This design was run with a modified .lib file in place of the original IHP SG13G2 PDK's. Gate delays, capacitances and power were changed (see the excerpt below), so these are not the results of the original IHP SG13G2. The PDK's .lef, .gds and wire RC files are unchanged.

## config.mk

```make
export PLATFORM = ihp-sg13g2
export DESIGN_NAME = semaforo_ctrl
export DESIGN_NICKNAME = d
export VERILOG_FILES = /design/src/rtl/semaforo_ctrl.sv
export SDC_FILE = /design/constraint.sdc
export NUM_CORES = 1
export LEC_CHECK = 0
export ABC_AREA = 1
export ABC_CLOCK_PERIOD_IN_PS = 2800
export BUFFER_PORTS_ARGS = -buffer_cell sg13g2_buf_2
export CAP_MARGIN = 20
export CORE_MARGIN = 35
export CORE_UTILIZATION = 35
export DETAILED_ROUTE_END_ITERATION = 6
export LIB_FILES = /design/modified/sg13g2_stdcell_typ_1p20V_25C.lib
export SYNTH_ARGS = -nofsm -noshare
export SYNTH_HDL_FRONTEND = slang
export SYNTH_SLANG_ARGS = --single-unit
export TNS_END_PERCENT = 30
```

## constraint.sdc

```tcl
create_clock -name clk -period 2.8 [get_ports clk]
set_input_delay 0.28 -clock clk [delete_from_list [all_inputs] [get_ports clk]]
set_output_delay 0.28 -clock clk [all_outputs]
set_load 0.005 [all_outputs]
```

## src/rtl/semaforo_ctrl.sv

```systemverilog
// Traffic-light phase controller: VERDE/AMARELO/VERMELHO with an
// optional PEDESTRE phase, driving a 2-bit phase code {A,B}.
// Ports: clk, rst_n (async low), en (advance), ped_req (button)
//        A/B (phase code), ped_pend (latched request), phase_tick
module semaforo_ctrl #(
  parameter int unsigned T_VERDE    = 8,
  parameter int unsigned T_AMARELO  = 3,
  parameter int unsigned T_VERMELHO = 6,
  parameter int unsigned T_PEDESTRE = 5
) (
  input  logic clk,
  input  logic rst_n,
  input  logic en,
  input  logic ped_req,
  output logic A,
  output logic B,
  output logic ped_pend,
  output logic phase_tick
);

  typedef enum logic [1:0] {
    VERDE    = 2'b00,
    AMARELO  = 2'b01,
    VERMELHO = 2'b10,
    PEDESTRE = 2'b11
  } state_t;

  localparam logic [15:0] LD_V = 16'(T_VERDE - 1);
  localparam logic [15:0] LD_A = 16'(T_AMARELO - 1);
  localparam logic [15:0] LD_R = 16'(T_VERMELHO - 1);
  localparam logic [15:0] LD_P = 16'(T_PEDESTRE - 1);

  state_t      state_q, state_d;
  logic [15:0] cnt_q, cnt_d;
  logic        pend_q, pend_d;
  logic        tick_q, tick_d;
  logic        done;
  logic        serve;

  always_comb begin
    state_d = state_q;
    cnt_d   = cnt_q;
    tick_d  = 1'b0;
    serve   = 1'b0;
    done    = en && (cnt_q == 16'd0);
    if (done) begin
      tick_d = 1'b1;
      unique case (state_q)
        VERDE: begin
          state_d = AMARELO;
          cnt_d   = LD_A;
        end
        AMARELO: begin
          state_d = VERMELHO;
          cnt_d   = LD_R;
        end
        VERMELHO: begin
          // registered flag only: a press on this edge waits a cycle
          if (pend_q) begin
            state_d = PEDESTRE;
            cnt_d   = LD_P;
            serve   = 1'b1;
          end else begin
            state_d = VERDE;
            cnt_d   = LD_V;
          end
        end
        PEDESTRE: begin
          state_d = VERDE;
          cnt_d   = LD_V;
        end
        default: begin
          state_d = VERDE;
          cnt_d   = LD_V;
        end
      endcase
    end else if (en) begin
      cnt_d = cnt_q - 16'd1;
    end
  end

  // entering PEDESTRE clears the flag even if the button is held
  always_comb begin
    pend_d = pend_q;
    if (serve)        pend_d = 1'b0;
    else if (ped_req) pend_d = 1'b1;
  end

  always_ff @(posedge clk or negedge rst_n) begin
    if (!rst_n) begin
      state_q <= VERDE;
      cnt_q   <= LD_V;
      pend_q  <= 1'b0;
      tick_q  <= 1'b0;
    end else begin
      state_q <= state_d;
      cnt_q   <= cnt_d;
      pend_q  <= pend_d;
      tick_q  <= tick_d;
    end
  end

  assign A          = state_q[1];
  assign B          = state_q[0];
  assign ped_pend   = pend_q;
  assign phase_tick = tick_q;

endmodule

```

## ihp-sg13g2_excerpts/config.mk

```make
# Some lines of ihp-sg13g2/config.mk
# A value set with ?= is a default, which the design's own settings replace.
export DONT_USE_CELLS += \
sg13g2_lgcp_1 \
sg13g2_sighold \
sg13g2_slgcp_1 \
sg13g2_dfrbp_2
export CORE_MARGIN ?= 17.5
export PLACE_DENSITY ?= 0.65
export MIN_ROUTING_LAYER    ?= Metal2
export MAX_ROUTING_LAYER    ?= Metal5
```

## ihp-sg13g2_excerpts/tech.lef

```lef
# Some lines of ihp-sg13g2/lef/sg13g2_tech.lef
LAYER Metal1
  TYPE ROUTING ;
  DIRECTION HORIZONTAL ;
  PITCH 0.42 ;
  WIDTH 0.16 ;
END Metal1
LAYER Metal2
  TYPE ROUTING ;
  DIRECTION VERTICAL ;
  PITCH 0.48 ;
  WIDTH 0.20 ;
END Metal2
LAYER Metal3
  TYPE ROUTING ;
  DIRECTION HORIZONTAL ;
  PITCH 0.42 ;
  WIDTH 0.20 ;
END Metal3
LAYER Metal4
  TYPE ROUTING ;
  DIRECTION VERTICAL ;
  PITCH 0.48 ;
  WIDTH 0.20 ;
END Metal4
LAYER Metal5
  TYPE ROUTING ;
  DIRECTION HORIZONTAL ;
  PITCH 0.42 ;
  WIDTH 0.20 ;
END Metal5
# Some lines of ihp-sg13g2/lef/sg13g2_stdcell.lef
SITE CoreSite
  CLASS CORE ;
  SIZE 0.48 BY 3.78 ;
END CoreSite
```

## ihp-sg13g2_excerpts/setRC.tcl

```tcl
# Some lines of ihp-sg13g2/setRC.tcl
# kohm/um and pF/um, for estimates until the routed wires are extracted.
set_layer_rc -layer Metal2 -resistance 2.53519E-03 -capacitance 1.69121E-04
set_layer_rc -layer Metal3 -resistance 1.54329E-03 -capacitance 1.82832E-04
set_layer_rc -layer Metal4 -resistance 6.31424E-04 -capacitance 1.66454E-04
set_layer_rc -layer Metal5 -resistance 6.84051E-04 -capacitance 8.57431E-05
set_wire_rc -signal -resistance 2.07259E-03 -capacitance 1.73072E-04
set_wire_rc -clock -resistance 2.48603E-03 -capacitance 1.44812E-04
```

## ihp-sg13g2_excerpts/modified/cells.lib

```liberty
/* Modified .lib (not the original IHP SG13G2 values) */
/* Excerpt of the modified library that the flow read. Cells: for some kinds of gate, the type with
   the most instances after synthesis of the first run. Some cells of the worst setup path after
   synthesis of the first run are included. Some of that path's arcs have their delay table, with
   only the index points near the path's slews and loads. Further tables are examples, with their
   first few index points only. Other cells, attributes and tables are omitted. */
/* /design/modified/sg13g2_stdcell_typ_1p20V_25C.lib (modified) */
library (sg13g2_stdcell_typ_1p20V_25C) {
  delay_model : table_lookup;
  capacitive_load_unit (1,pf);
  leakage_power_unit : "1pW";
  time_unit : "1ns";
  voltage_unit : "1V";
  nom_voltage : 1.2;
  power_lut_template (POWER_7x7ds1) {
    variable_1 : input_transition_time;
    variable_2 : total_output_net_capacitance;
  }
  lu_table_template (TIMING_DELAY_7x7ds1) {
    variable_1 : input_net_transition;
    variable_2 : total_output_net_capacitance;
  }
  power_lut_template (passive_POWER_7x1ds1) {
    variable_1 : input_transition_time;
  }
  cell (sg13g2_a21oi_1) {
    area : 9.072;
    cell_leakage_power : 80.1339;
    pin (Y) {
      direction : "output";
      function : "!((A1*A2)+B1)";
      timing () {
        related_pin : "A1";
        timing_sense : negative_unate;
        timing_type : combinational;
        cell_rise (TIMING_DELAY_7x7ds1) {
          index_1 ("0.0186, 0.0966, 0.174");
          index_2 ("0.001, 0.0234");
          values ( \
            "0.0877221, 0.334175", \
            "0.135851, 0.394873", \
            "0.162197, 0.445905" \
          );
        }
      }
    }
    pin (A1) {
      direction : "input";
      capacitance : 0.00325503;
    }
    pin (A2) {
      direction : "input";
      capacitance : 0.00329345;
    }
    pin (B1) {
      direction : "input";
      capacitance : 0.00310855;
    }
  }
  cell (sg13g2_buf_8) {
    area : 23.5872;
    cell_leakage_power : 505.664;
    pin (X) {
      direction : "output";
      function : "A";
      timing () {
        related_pin : "A";
        timing_sense : positive_unate;
        timing_type : combinational;
        cell_rise (TIMING_DELAY_7x7ds1) {
          index_1 ("0.0966, 0.174");
          index_2 ("0.001, 0.1872");
          values ( \
            "0.10492, 0.187818", \
            "0.132469, 0.217567" \
          );
        }
      }
    }
    pin (A) {
      direction : "input";
      capacitance : 0.00822315;
    }
  }
  cell (sg13g2_dfrbpq_1) {
    area : 48.9888;
    cell_leakage_power : 234.837;
    pin (Q) {
      direction : "output";
      function : "IQ";
      timing () {
        related_pin : "CLK";
        timing_sense : non_unate;
        timing_type : rising_edge;
        cell_rise (TIMING_DELAY_7x7ds1) {
          index_1 ("0.0186, 0.0966");
          index_2 ("0.001, 0.0234");
          values ( \
            "0.201642, 0.285807", \
            "0.250109, 0.335016" \
          );
        }
      }
    }
    pin (CLK) {
      direction : "input";
      capacitance : 0.0026312;
      internal_power () {
        rise_power (passive_POWER_7x1ds1) {
          index_1 ("0.0186, 0.0966");
          values ( \
            "0.0079537, 0.00767556" \
          );
        }
      }
    }
    pin (D) {
      direction : "input";
      capacitance : 0.00134864;
    }
    pin (RESET_B) {
      direction : "input";
      capacitance : 0.00483233;
    }
    ff (IQ,IQN) {
      clear : "RESET_B'";
      clocked_on : "CLK";
      next_state : "D";
    }
  }
  cell (sg13g2_inv_1) {
    area : 5.4432;
    cell_leakage_power : 34.0217;
    pin (Y) {
      direction : "output";
      function : "!(A)";
    }
    pin (A) {
      direction : "input";
      capacitance : 0.00246601;
    }
  }
  cell (sg13g2_inv_4) {
    area : 10.8864;
    pin (Y) {
      direction : "output";
      function : "!(A)";
      timing () {
        related_pin : "A";
        timing_sense : negative_unate;
        timing_type : combinational;
        cell_rise (TIMING_DELAY_7x7ds1) {
          index_1 ("0.174, 0.3294, 0.6408");
          index_2 ("0.001, 0.0936");
          values ( \
            "0.0584752, 0.246924", \
            "0.0707699, 0.326777", \
            "0.0843278, 0.442233" \
          );
        }
      }
    }
    pin (A) {
      direction : "input";
      capacitance : 0.00965015;
    }
  }
  cell (sg13g2_nand2_1) {
    area : 7.2576;
    cell_leakage_power : 62.5591;
    pin (Y) {
      direction : "output";
      function : "!(A*B)";
      internal_power () {
        related_pin : "B";
        rise_power (POWER_7x7ds1) {
          index_1 ("0.0186, 0.0966");
          index_2 ("0.001, 0.0234, 0.039");
          values ( \
            "0.00126598, 0.00136173, 0.00134571", \
            "0.00116697, 0.00127338, 0.00127676" \
          );
        }
      }
    }
    pin (A) {
      direction : "input";
      capacitance : 0.00337654;
    }
    pin (B) {
      direction : "input";
      capacitance : 0.0034844;
    }
  }
  cell (sg13g2_nand3_1) {
    area : 9.072;
    pin (Y) {
      direction : "output";
      function : "!(A*B*C)";
      timing () {
        related_pin : "C";
        timing_sense : negative_unate;
        timing_type : combinational;
        cell_fall (TIMING_DELAY_7x7ds1) {
          index_1 ("0.0186, 0.0966, 0.174");
          index_2 ("0.001, 0.0234");
          values ( \
            "0.0754395, 0.254117", \
            "0.109419, 0.295367", \
            "0.131853, 0.330242" \
          );
        }
      }
    }
    pin (A) {
      direction : "input";
      capacitance : 0.00336933;
    }
    pin (B) {
      direction : "input";
      capacitance : 0.0035211;
    }
    pin (C) {
      direction : "input";
      capacitance : 0.00348563;
    }
  }
  cell (sg13g2_nor2_1) {
    area : 7.2576;
    cell_leakage_power : 64.6803;
    pin (Y) {
      direction : "output";
      function : "!(A+B)";
      internal_power () {
        related_pin : "B";
        rise_power (POWER_7x7ds1) {
          index_1 ("0.0186, 0.0966");
          index_2 ("0.001, 0.0234, 0.039");
          values ( \
            "0.00227585, 0.00270153, 0.00270408", \
            "0.00219086, 0.00244346, 0.00247965" \
          );
        }
      }
    }
    pin (A) {
      direction : "input";
      capacitance : 0.00297987;
    }
    pin (B) {
      direction : "input";
      capacitance : 0.00286068;
    }
  }
  cell (sg13g2_nor3_2) {
    area : 16.3296;
    pin (Y) {
      direction : "output";
      function : "!(A+B+C)";
      timing () {
        related_pin : "C";
        timing_sense : negative_unate;
        timing_type : combinational;
        cell_rise (TIMING_DELAY_7x7ds1) {
          index_1 ("0.0186, 0.0966, 0.174, 0.3294");
          index_2 ("0.001, 0.0468");
          values ( \
            "0.06528, 0.357472", \
            "0.0980336, 0.398803", \
            "0.118145, 0.441962", \
            "0.145777, 0.525659" \
          );
        }
      }
    }
    pin (A) {
      direction : "input";
      capacitance : 0.0056445;
    }
    pin (B) {
      direction : "input";
      capacitance : 0.00563676;
    }
    pin (C) {
      direction : "input";
      capacitance : 0.00546041;
    }
  }
  cell (sg13g2_o21ai_1) {
    area : 9.072;
    cell_leakage_power : 112.71;
    pin (Y) {
      direction : "output";
      function : "!((A1+A2)*B1)";
      timing () {
        related_pin : "A2";
        timing_sense : negative_unate;
        timing_type : combinational;
        cell_fall (TIMING_DELAY_7x7ds1) {
          index_1 ("0.0186, 0.0966");
          index_2 ("0.001, 0.0234, 0.039");
          values ( \
            "0.0511191, 0.173775, 0.257218", \
            "0.0813353, 0.219363, 0.303884" \
          );
        }
      }
    }
    pin (A1) {
      direction : "input";
      capacitance : 0.00310183;
    }
    pin (A2) {
      direction : "input";
      capacitance : 0.00307335;
    }
    pin (B1) {
      direction : "input";
      capacitance : 0.00295286;
    }
  }
  cell (sg13g2_or2_1) {
    area : 9.072;
    cell_leakage_power : 71.2349;
    pin (X) {
      direction : "output";
      function : "(A+B)";
      timing () {
        related_pin : "A";
        timing_sense : positive_unate;
        timing_type : combinational;
        cell_rise (TIMING_DELAY_7x7ds1) {
          index_1 ("0.0186, 0.0966, 0.174");
          index_2 ("0.001, 0.0234");
          values ( \
            "0.0631307, 0.137022", \
            "0.104754, 0.179231", \
            "0.131597, 0.207048" \
          );
        }
      }
    }
    pin (A) {
      direction : "input";
      capacitance : 0.00303656;
    }
    pin (B) {
      direction : "input";
      capacitance : 0.00282546;
    }
  }
  cell (sg13g2_xnor2_1) {
    area : 14.5152;
    cell_leakage_power : 157.761;
    pin (Y) {
      direction : "output";
      function : "!(A^B)";
      timing () {
        related_pin : "A";
        timing_sense : non_unate;
        timing_type : combinational;
        cell_rise (TIMING_DELAY_7x7ds1) {
          index_1 ("0.0186, 0.0966, 0.174");
          index_2 ("0.001, 0.0234, 0.039");
          values ( \
            "0.0745227, 0.255389, 0.378595", \
            "0.112255, 0.299459, 0.423164", \
            "0.135695, 0.337523, 0.462297" \
          );
        }
      }
    }
    pin (A) {
      direction : "input";
      capacitance : 0.00652128;
    }
    pin (B) {
      direction : "input";
      capacitance : 0.00590244;
    }
  }
}
```

# results with the modified .lib
**Yosys cells after proc, flatten, opt, wreduce, memory -nomap -nowiden**

Cells that the tools add are included.

- Bits in read-only memories: 0
- Output and inout port bits: 4
- Word-level logic and storage cells: 25
- Bits in writable memories: 0
- Bits of input ports: 4
- Bits in latches: 0
- Memories: 0
- Flip-flop bits (word level): 20

- Equality and inequality tests: 3
- Reduce and logical (&&, ||, !) cells: 5
- Order comparisons: 0
- Multiplexer cells: 12
- Add/sub/neg operators: 1
- Bitwise gates (word level): 0
- Div/mod/pow operators: 0
- Multipliers: 0
- Shift-type cells: 0

Operators by type and width:

| kind | count |
|---|---|
| $pmux 16 s4 | 1 |
| $mux 16 | 2 |
| $logic_not 16->1 | 1 |
| $sub 16x1->16 const B | 1 |
| $pmux 2 s4 | 1 |
| $mux 1 | 6 |
| $eq 2x2->1 const B | 2 |
| $mux 2 | 2 |
| $reduce_bool 2->1 | 2 |
| $eq 2x1->1 const B | 1 |
| $logic_not 2->1 | 1 |
| $logic_and 1x1->1 | 1 |

**Depth between registers and ports, before layout**

Gate-level depths: netlist of the first run.

- Depth in word-level cells: 4
- Mapped depth: 10
- Mapped depth without buffers: 10

**Worst setup path after synthesis of the first run**

OpenSTA, ideal clock, no wires.

- Path kind: register -> register
- Start: reg cnt_q[1]
- End: reg state_q[1]
- Library setup time: 0.163 ns
- Clock period less this slack: 1.820 ns
- Stages on the path, launching flop included: 9
- Data required time: 2.637 ns
- Slack: 0.980 ns
- Path buffers: 1
- Data arrival time: 1.656 ns
- Cells stage by stage: dfrbpq_1 > nand2_2 > nor3_2 > nand3_1 > nor3_2 > nand3_1 > inv_4 > buf_8 > o21ai_1

- Longest elaborated chain between the ends: 2

RTL lines:

| what | line | source |
|---|---|---|
| from (decl) | 34 | `logic [15:0] cnt_q, cnt_d;` |
| from (signal assigned) | 97 | `cnt_q <= cnt_d;` |
| $logic_not 16->1 | 45 | `done = en && (cnt_q == 16'd0);` |
| $logic_and 1x1->1 | 45 |  |
| named net done | 37 | `logic done;` |
| to (signal assigned) | 96 | `state_q <= state_d;` |
| to (decl) | 33 | `state_t state_q, state_d;` |

The timed path passes the listed nets, and every way through them passes these cells.
A chain may end at the register's enable or synchronous reset.

**Final worst setup path of the first run**

- Start: reg cnt_q[1]
- End: reg cnt_q[5]

- Longest elaborated chain between the ends: 3
- Elaborated cells between the ends (all ways): 6
- Classes of those cells: add/sub: 1; mux: 2; reduce/logical: 3

RTL lines:

| what | line |
|---|---|
| $sub 16x1->16 or $logic_not 16->1 (tied branches) | 78, 45 |
| $mux 16 or $logic_and 1x1->1 (tied branches) | 77, 45 |
| $mux 16 or $reduce_bool 2->1 (tied branches) | - |

Parallel ways exist; a longest one is shown, timed or not. The select of a mux whose other input is x is not followed.

**Use of the excerpt's cells after synthesis of the first run**

Cells by type:

| cell | count | area of all instances (µm²) |
|---|---|---|
| dfrbpq_1 | 20 | 979.8 |
| nor2_1 | 18 | 130.6 |
| inv_1 | 10 | 54.4 |
| nand2_1 | 8 | 58.1 |
| a21oi_1 | 5 | 45.4 |
| o21ai_1 | 5 | 45.4 |
| nand3_1 | 4 | 36.3 |
| xnor2_1 | 3 | 43.5 |
| nor3_2 | 2 | 32.7 |
| or2_1 | 2 | 18.1 |
| buf_8 | 1 | 23.6 |
| inv_4 | 1 | 10.9 |
| other types (10) | 24 | 250.4 |
| total | 103 | 1729.1 |

**Worst setup path after synthesis of the first run, arc by arc**

OpenSTA, ideal clock, no wires.

- Path kind: register -> register
- Clock arrival at the launching flip-flop: 0.0000 ns

Arc by arc:

| cell | timing arc | transitions | input slew (ns) | fanout | load (pF) | cell delay (ns) | output arrival (ns) |
|---|---|---|---|---|---|---|---|
| dfrbpq_1 | CLK -> Q | rise -> rise | 0.0000 | 3 | 0.0172 | 0.2506 | 0.2506 |
| nand2_2 | B -> Y | rise -> fall | 0.1021 | 1 | 0.0053 | 0.0911 | 0.3417 |
| nor3_2 | C -> Y | fall -> rise | 0.0491 | 4 | 0.0130 | 0.1558 | 0.4975 |
| nand3_1 | C -> Y | rise -> fall | 0.1696 | 5 | 0.0200 | 0.2985 | 0.7960 |
| nor3_2 | C -> Y | fall -> rise | 0.2529 | 3 | 0.0093 | 0.1959 | 0.9919 |
| nand3_1 | A -> Y | rise -> fall | 0.1781 | 5 | 0.0239 | 0.3392 | 1.3310 |
| inv_4 | A -> Y | fall -> rise | 0.3038 | 6 | 0.0278 | 0.1395 | 1.4705 |
| buf_8 | A -> X | rise -> rise | 0.1216 | 10 | 0.0281 | 0.1260 | 1.5965 |
| o21ai_1 | A2 -> Y | rise -> fall | 0.0360 | 1 | 0.0014 | 0.0599 | 1.6564 |

- Data arrival time: 1.6564 ns
- Data required time: 2.6367 ns
- Slack: 0.9803 ns

# results with the modified .lib
==> impl_metrics.csv, run 1 <==
group,metric,value,unit
clock_network,cts-buffers-inserted,5,
grt,grt_pass1_wl,3.76,mm
sta,whs,0.336,ns
sta,rsz0062_at_grt,"false",
clock_network,holdBufCountCts,0,
finish,most-common-layout-cells,"20 x dfrbpq_1, 18 x nor2_1, 10 x inv_1, 8 x nand2_1, 7 x buf_2",
clock_network,cts.path.max_buffers,2,
routing,vias_per_cell,5.42,
synth,synth_warnings,1,
placement,hpwl,1.76,mm
sta,setup_slack,0.594,ns
synth,netlist_area,1730,µm²
finish,num_antenna_cells,0,
placement,gp_congestion,0.453,
sta,slew_viol_final,0,
sta,setup_tns,0,ns
die,fp-row-count,17,
setup_path,crit_fanout,8,
grt,metal3_usage,0.0262,
grt,use_metal4,0,
sta,drv_fanout,0,
die,dieWidth,140,µm
pwr,p_leak,0.153,µW
pwr,peakVddDrop,4300,µV
routing,firstDrtPassIters,4,
routing,num_vias,634,
sta,fmax,453,MHz
synth,yosysUniqueCellTypes,22,
routing,routed_wl,2.26,mm
die,io_pins,8,
grt,grt_max_degree,9,
clock_network,postCtsSetupBuffers,0,
clock_network,cts_tree,"built",
setup_path,critPathArrivalTime,2.23,ns
grt,grt-busiest-layer,"Metal2",
synth,synthMuxAreaShare,0,
routing,drt_iter0_drc,28,
sta,post-route-period-util,0.788,
grt,grt_pass1_vias,681,
synth,synth_comb_area_leader,"simple AND/OR/NAND/NOR gates",
placement,place_ws,0.516,ns
synth,synth-seq-cells,20,
setup_path,crit_family,"simple AND/OR/NAND/NOR gates",
routing,route.antenna.remaining_nets,0,
grt,grt-ovfl-total,0,
worst_hold_path,hold_class,"primary input to async pin",
clock_network,htree_levels,2,
synth,synth_compound_area_frac,0.0598,
sta,relSlewSlack,0.860,
synth,synth_top_area_frac,0.567,
setup_path,crit_slowest_cell,"nand3_1",
die,initial_utilization,0.384,
sta,final-setup-viol-count,0,
flow_run,drv_cap,0,
die,well_tap_count,0,
pwr,p_total,644,µW
setup_path,crit_path_end_kind,"flip-flop",
synth,synthCells,103,
die,dieArea,19700,µm²
grt,antenna_found_initial,0,
grt,grt_usage,0.0176,
synth,yosysTopAreaCell,"dfrbpq_1",
finish,fin_nets,123,
routing,drc,0,
clock_network,clk-insertion-delay-late,0.21,ns
placement,io_buffers,7,
synth,synthFlopType,"dfrbpq_1",
synth,synth_area_leaders,"dfrbpq_1 57%, nor2_1 7.6%, nand2_1 3.4%",
setup_path,crit_chain,"nand2_2, nor3_2, nand3_1, nor3_2, nand3_1, inv_4, buf_1, a21oi_1",
sta,skew,0.00514,ns
clock_network,cts_resized,0,
outcome,outcome,"finished clean",
sta,min_period,2.21,ns
setup_path,startpoint_type,"flip-flop",
routing,routedWlPerCell,19.3,µm
clock_network,root_buffer,"buf_4",
synth,synthSimpleGateAreaFrac,0.263,
setup_path,crit_buf_inv,2,
synth,synthXorXnorAreaFrac,0.0504,
clock_network,cts.sinks,20,
setup_path,cp.required,2.83,ns
placement,place_inst,112,
die,die_h,140,µm
setup_path,cp_slowest_stage_delay,0.39,ns
finish,fin_cells,117,
clock_network,path_clk_slew,0.05,ns
grt,use_metal2,0.0463,
synth,avgSynthCellArea,16.8,µm²
finish,final_common_cell,"dfrbpq_1",
finish,synthToLayoutAreaGrowth,7.77,%
pwr,cellPowerDensity,346,nW/µm²
setup_path,path_class,"flip-flop to flip-flop",
sta,tightest_slew,0.351,ns
finish,final_layout_size_suffix_gt1_frac,0.205,
synth,ys_seq_area_frac,0.567,
synth,synth_nets,107,
die,core,4500,µm²
sta,hold_viol_final,0,
==> final timing paths <==
check                      cells after the start      start         to  slack [ns]
max in group asynchronous                      3      rst_n   cnt_q[3]        1.87
hold / removal                                 1      rst_n  cnt_q[15]        0.34
hold reg to reg                                2  cnt_q[15]  cnt_q[15]        0.39
min in group clk                               3         en   cnt_q[2]        0.34
setup reg to reg                               8   cnt_q[1]   cnt_q[5]        0.59
setup / recovery                               8   cnt_q[1]   cnt_q[5]        0.59
==> cell usage after synthesis (3+ instances only) <==
cell type	n
nor2_1	18
nand2_1	8
o21ai_1	5
inv_1	10
dfrbpq_1	20
xnor2_1	3
xor2_1	3
nor2b_1	6
nand2b_1	3
nor2_2	3
nand2_2	3
a21oi_1	5
nand3_1	4
==> layout make-up <==
class	instances	area, µm²
inverter	13	79.8
timing repair buffer	10	85.3
multi-input combinational	69	646
sequential	20	980
fill	290	2640
clock buffer	5	72.6
==> routing by layer <==
metal   share of wire  wire [µm]  up-vias
Metal1              -          -      365
Metal2           0.59       1340      265
Metal3           0.40        903        4
Metal4         0.0066         15        0
Metal5              0          0        -
==> metrics by stage <==
stage           util  cell area (µm²)
3_5_place_dp   0.398             1790
6_report       0.414             1860
5_1_grt        0.414             1860
4_1_cts        0.414             1860
2_1_floorplan      -             1730
3_3_place_gp   0.398             1790
==> cells by family after synthesis <==
logic type | after synthesis
buffers and inverters | 14
DFF | 20
xor gates and xnor gates | 6
AOI/OAI and AO/OA | 11
and+or+nand+nor | 52
==> power by group <==
group,total (µW),internal (µW),switching [µW]
Sequential,406,364,42.2
Combinational,128,62.8,64.9
Clock,110,52.4,57.9
==> flip-flops by register name, indices dropped and copies added, names as in the netlist <==
register / count
ped_pend: 1
phase_tick: 1
state_q: 2
cnt_q: 16
Power figures use the tool's default switching activity.
==> run 2: changes to the inputs <==
ABC_CLOCK_PERIOD_IN_PS = 1910   (was 2800)
clock period = 1.91 ns   (was 2.8 ns; I/O delays follow)
# results with the modified .lib
==> impl_metrics.csv, run 2 (same netlist as run 1, synthesis figures left out) <==
group,metric,value,unit
clock_network,htree_levels,2,
placement,hpwl,1.86,mm
pwr,clock_power_share,0.169,
pwr,power_frac_seq,0.622,
setup_path,crit_fanout,4,
setup_path,startpoint_type,"flip-flop",
sta,hold_viol_final,0,
die,io_pins,8,
setup_path,cp.required,1.96,ns
sta,setup_slack,0.165,ns
sta,tightest_slew,0.274,ns
setup_path,regToRegSetupSlack,0.16,ns
routing,routedWlPerCell,19.5,µm
worst_hold_path,hold_class,"primary input to flip-flop",
routing,route.antenna.remaining_nets,0,
setup_path,path_class,"flip-flop to flip-flop",
setup_path,crit_slowest_cell,"dfrbpq_1",
setup_path,reg2reg_to,"cnt_q[0]",
setup_path,cp_slowest_stage_delay,0.27,ns
setup_path,r2r-start,"cnt_q[6]",
finish,largest_register,"cnt_q",
sta,final-setup-viol-count,0,
die,dieWidth,140,µm
pwr,combPwrFrac,0.209,
worst_hold_path,hold_depth,3,
clock_network,root_buffer,"buf_4",
routing,metal2_length,1.43,mm
routing,vias_per_cell,5.50,
grt,antenna_found_initial,0,
finish,reg.largest.list,"cnt_q (16), state_q (2)",
sta,fmax,573,MHz
clock_network,holdBufCountCts,0,
pwr,p_leak,0.151,µW
sta,drv_fanout,0,
grt,grt-ovfl-total,0,
clock_network,cts.sinks,20,
grt,grt_pass1_wl,3.98,mm
pwr,cell_internal_pwr,709,µW
pwr,p_sw_frac,0.261,
clock_network,cts.path.max_buffers,2,
grt,grt_pass1_vias,670,
finish,synthToLayoutAreaGrowth,11.1,%
sta,slew_viol_final,0,
placement,gp_congestion,0.453,
placement,io_buffers,7,
grt,grt_max_degree,9,
routing,dr_wl_metal3,939,µm
routing,routed_wl,2.40,mm
worst_hold_path,hp-start,"ped_req",
die,core,4500,µm²
die,initial_utilization,0.384,
grt,grt_usage,0.0185,
finish,most-common-layout-cells,"18 x nor2_1, 17 x dfrbpq_1, 12 x buf_2, 10 x inv_1, 8 x nand2_1",
sta,relSlewSlack,0.891,
clock_network,cts_tree,"built",
worst_hold_path,min_to,"ped_pend",
routing,firstDrtPassIters,4,
pwr,cellPowerDensity,499,nW/µm²
routing,drc,0,
placement,place_ws,0.134,ns
die,dieArea,19700,µm²
die,die_h,140,µm
routing,drt_iter0_drc,60,
setup_path,r2r_cells,11,
sta,min_period,1.75,ns
sta,rsz0062_at_grt,"false",
finish,utilization,0.427,
finish,final_layout_size_suffix_gt1_frac,0.260,
outcome,outcome,"finished clean",
die,fp-row-count,17,
finish,largest_reg_flops,16,
routing,wl_metal4,26,µm
finish,fin_nets,129,
die,well_tap_count,0,
pwr,peakVddDrop,3390,µV
sta,post-route-period-util,0.914,
flow_run,drv_cap,0,
sta,setup_tns,0,ns
setup_path,crit_buf_inv,2,
setup_path,crit_family,"simple AND/OR/NAND/NOR gates",
setup_path,critPathArrivalTime,1.80,ns
setup_path,crit_path_end_kind,"flip-flop",
clock_network,clk-insertion-delay-late,0.21,ns
clock_network,path_clk_slew,0.05,ns
finish,num_antenna_cells,0,
sta,skew,0.00527,ns
pwr,p_switching,250,µW
clock_network,cts-buffers-inserted,5,
routing,num_vias,677,
finish,final_common_cell,"nor2_1",
setup_path,crit_chain,"nor2_2, nand2_2, nor2_2, nand3_1, nor3_2, nand3_1, buf_2, buf_2, nor2b_2, nor2b_1, nor2b_1",
run 2: through the flow:
step	std cells	total power, µW	cell area (µm²)	hold WS (ns)
final	123	959	1920	0.244
after floorplan	103	747	1730	0.316
after global routing	123	1020	1920	0.254
after global placement	115	787	1820	0.393
after detailed placement	115	795	1820	0.391
after CTS	120	961	1890	0.244
run 2: routing by layer:
layer   up-vias  share of wire  track usage
Metal1      377              -            -
Metal2      292           0.60       0.0520
Metal3        8           0.39       0.0247
Metal4        0          0.011            0
Metal5        -              0            0
run 2: area by class of cell:
class,instances,area [µm²]
Fill cell,276,2580
Timing Repair Buffer,16,138
Sequential cell,20,985
Multi-Input combinational cell,69,646
Inverter,13,79.8
Clock buffer,5,72.6
run 2: how the worst max path moves through the flow:
stage,from,endpoint,slack [ns],cells past startpoint
3_5_place_dp,cnt_q[1],cnt_q[0],0.13,9
5_1_grt,cnt_q[6],state_q[0],0.005,10
6_report,cnt_q[6],cnt_q[0],0.16,11
4_1_cts,cnt_q[1],cnt_q[0],0.11,9
2_1_floorplan,cnt_q[1],state_q[1],0.09,8
3_3_place_gp,cnt_q[1],cnt_q[8],0.17,9
run 2: what timing repair did:
item,CTS,global route
setup buffers,0,3
endpoints found under the hold margin,0,0
gates resized for setup,0,5
setup endpoints to repair,0,13
run 2: tightest hold or removal path: cells and delay by family:
| kind | cells | cell delay, ns |
|---|---|---|
| AND/OR/NAND/NOR | 2 | 0.15 |
| buffers and inverters | 1 | 0.06 |
run 2: power by group through the flow:
stage | clock, µW | combinational, µW | sequential, µW
floorplan | 0 | 159 | 588
global placement | 0 | 187 | 599
finish | 162 | 201 | 596
CTS | 169 | 195 | 598
detailed placement | 0 | 191 | 604
global route | 182 | 231 | 606
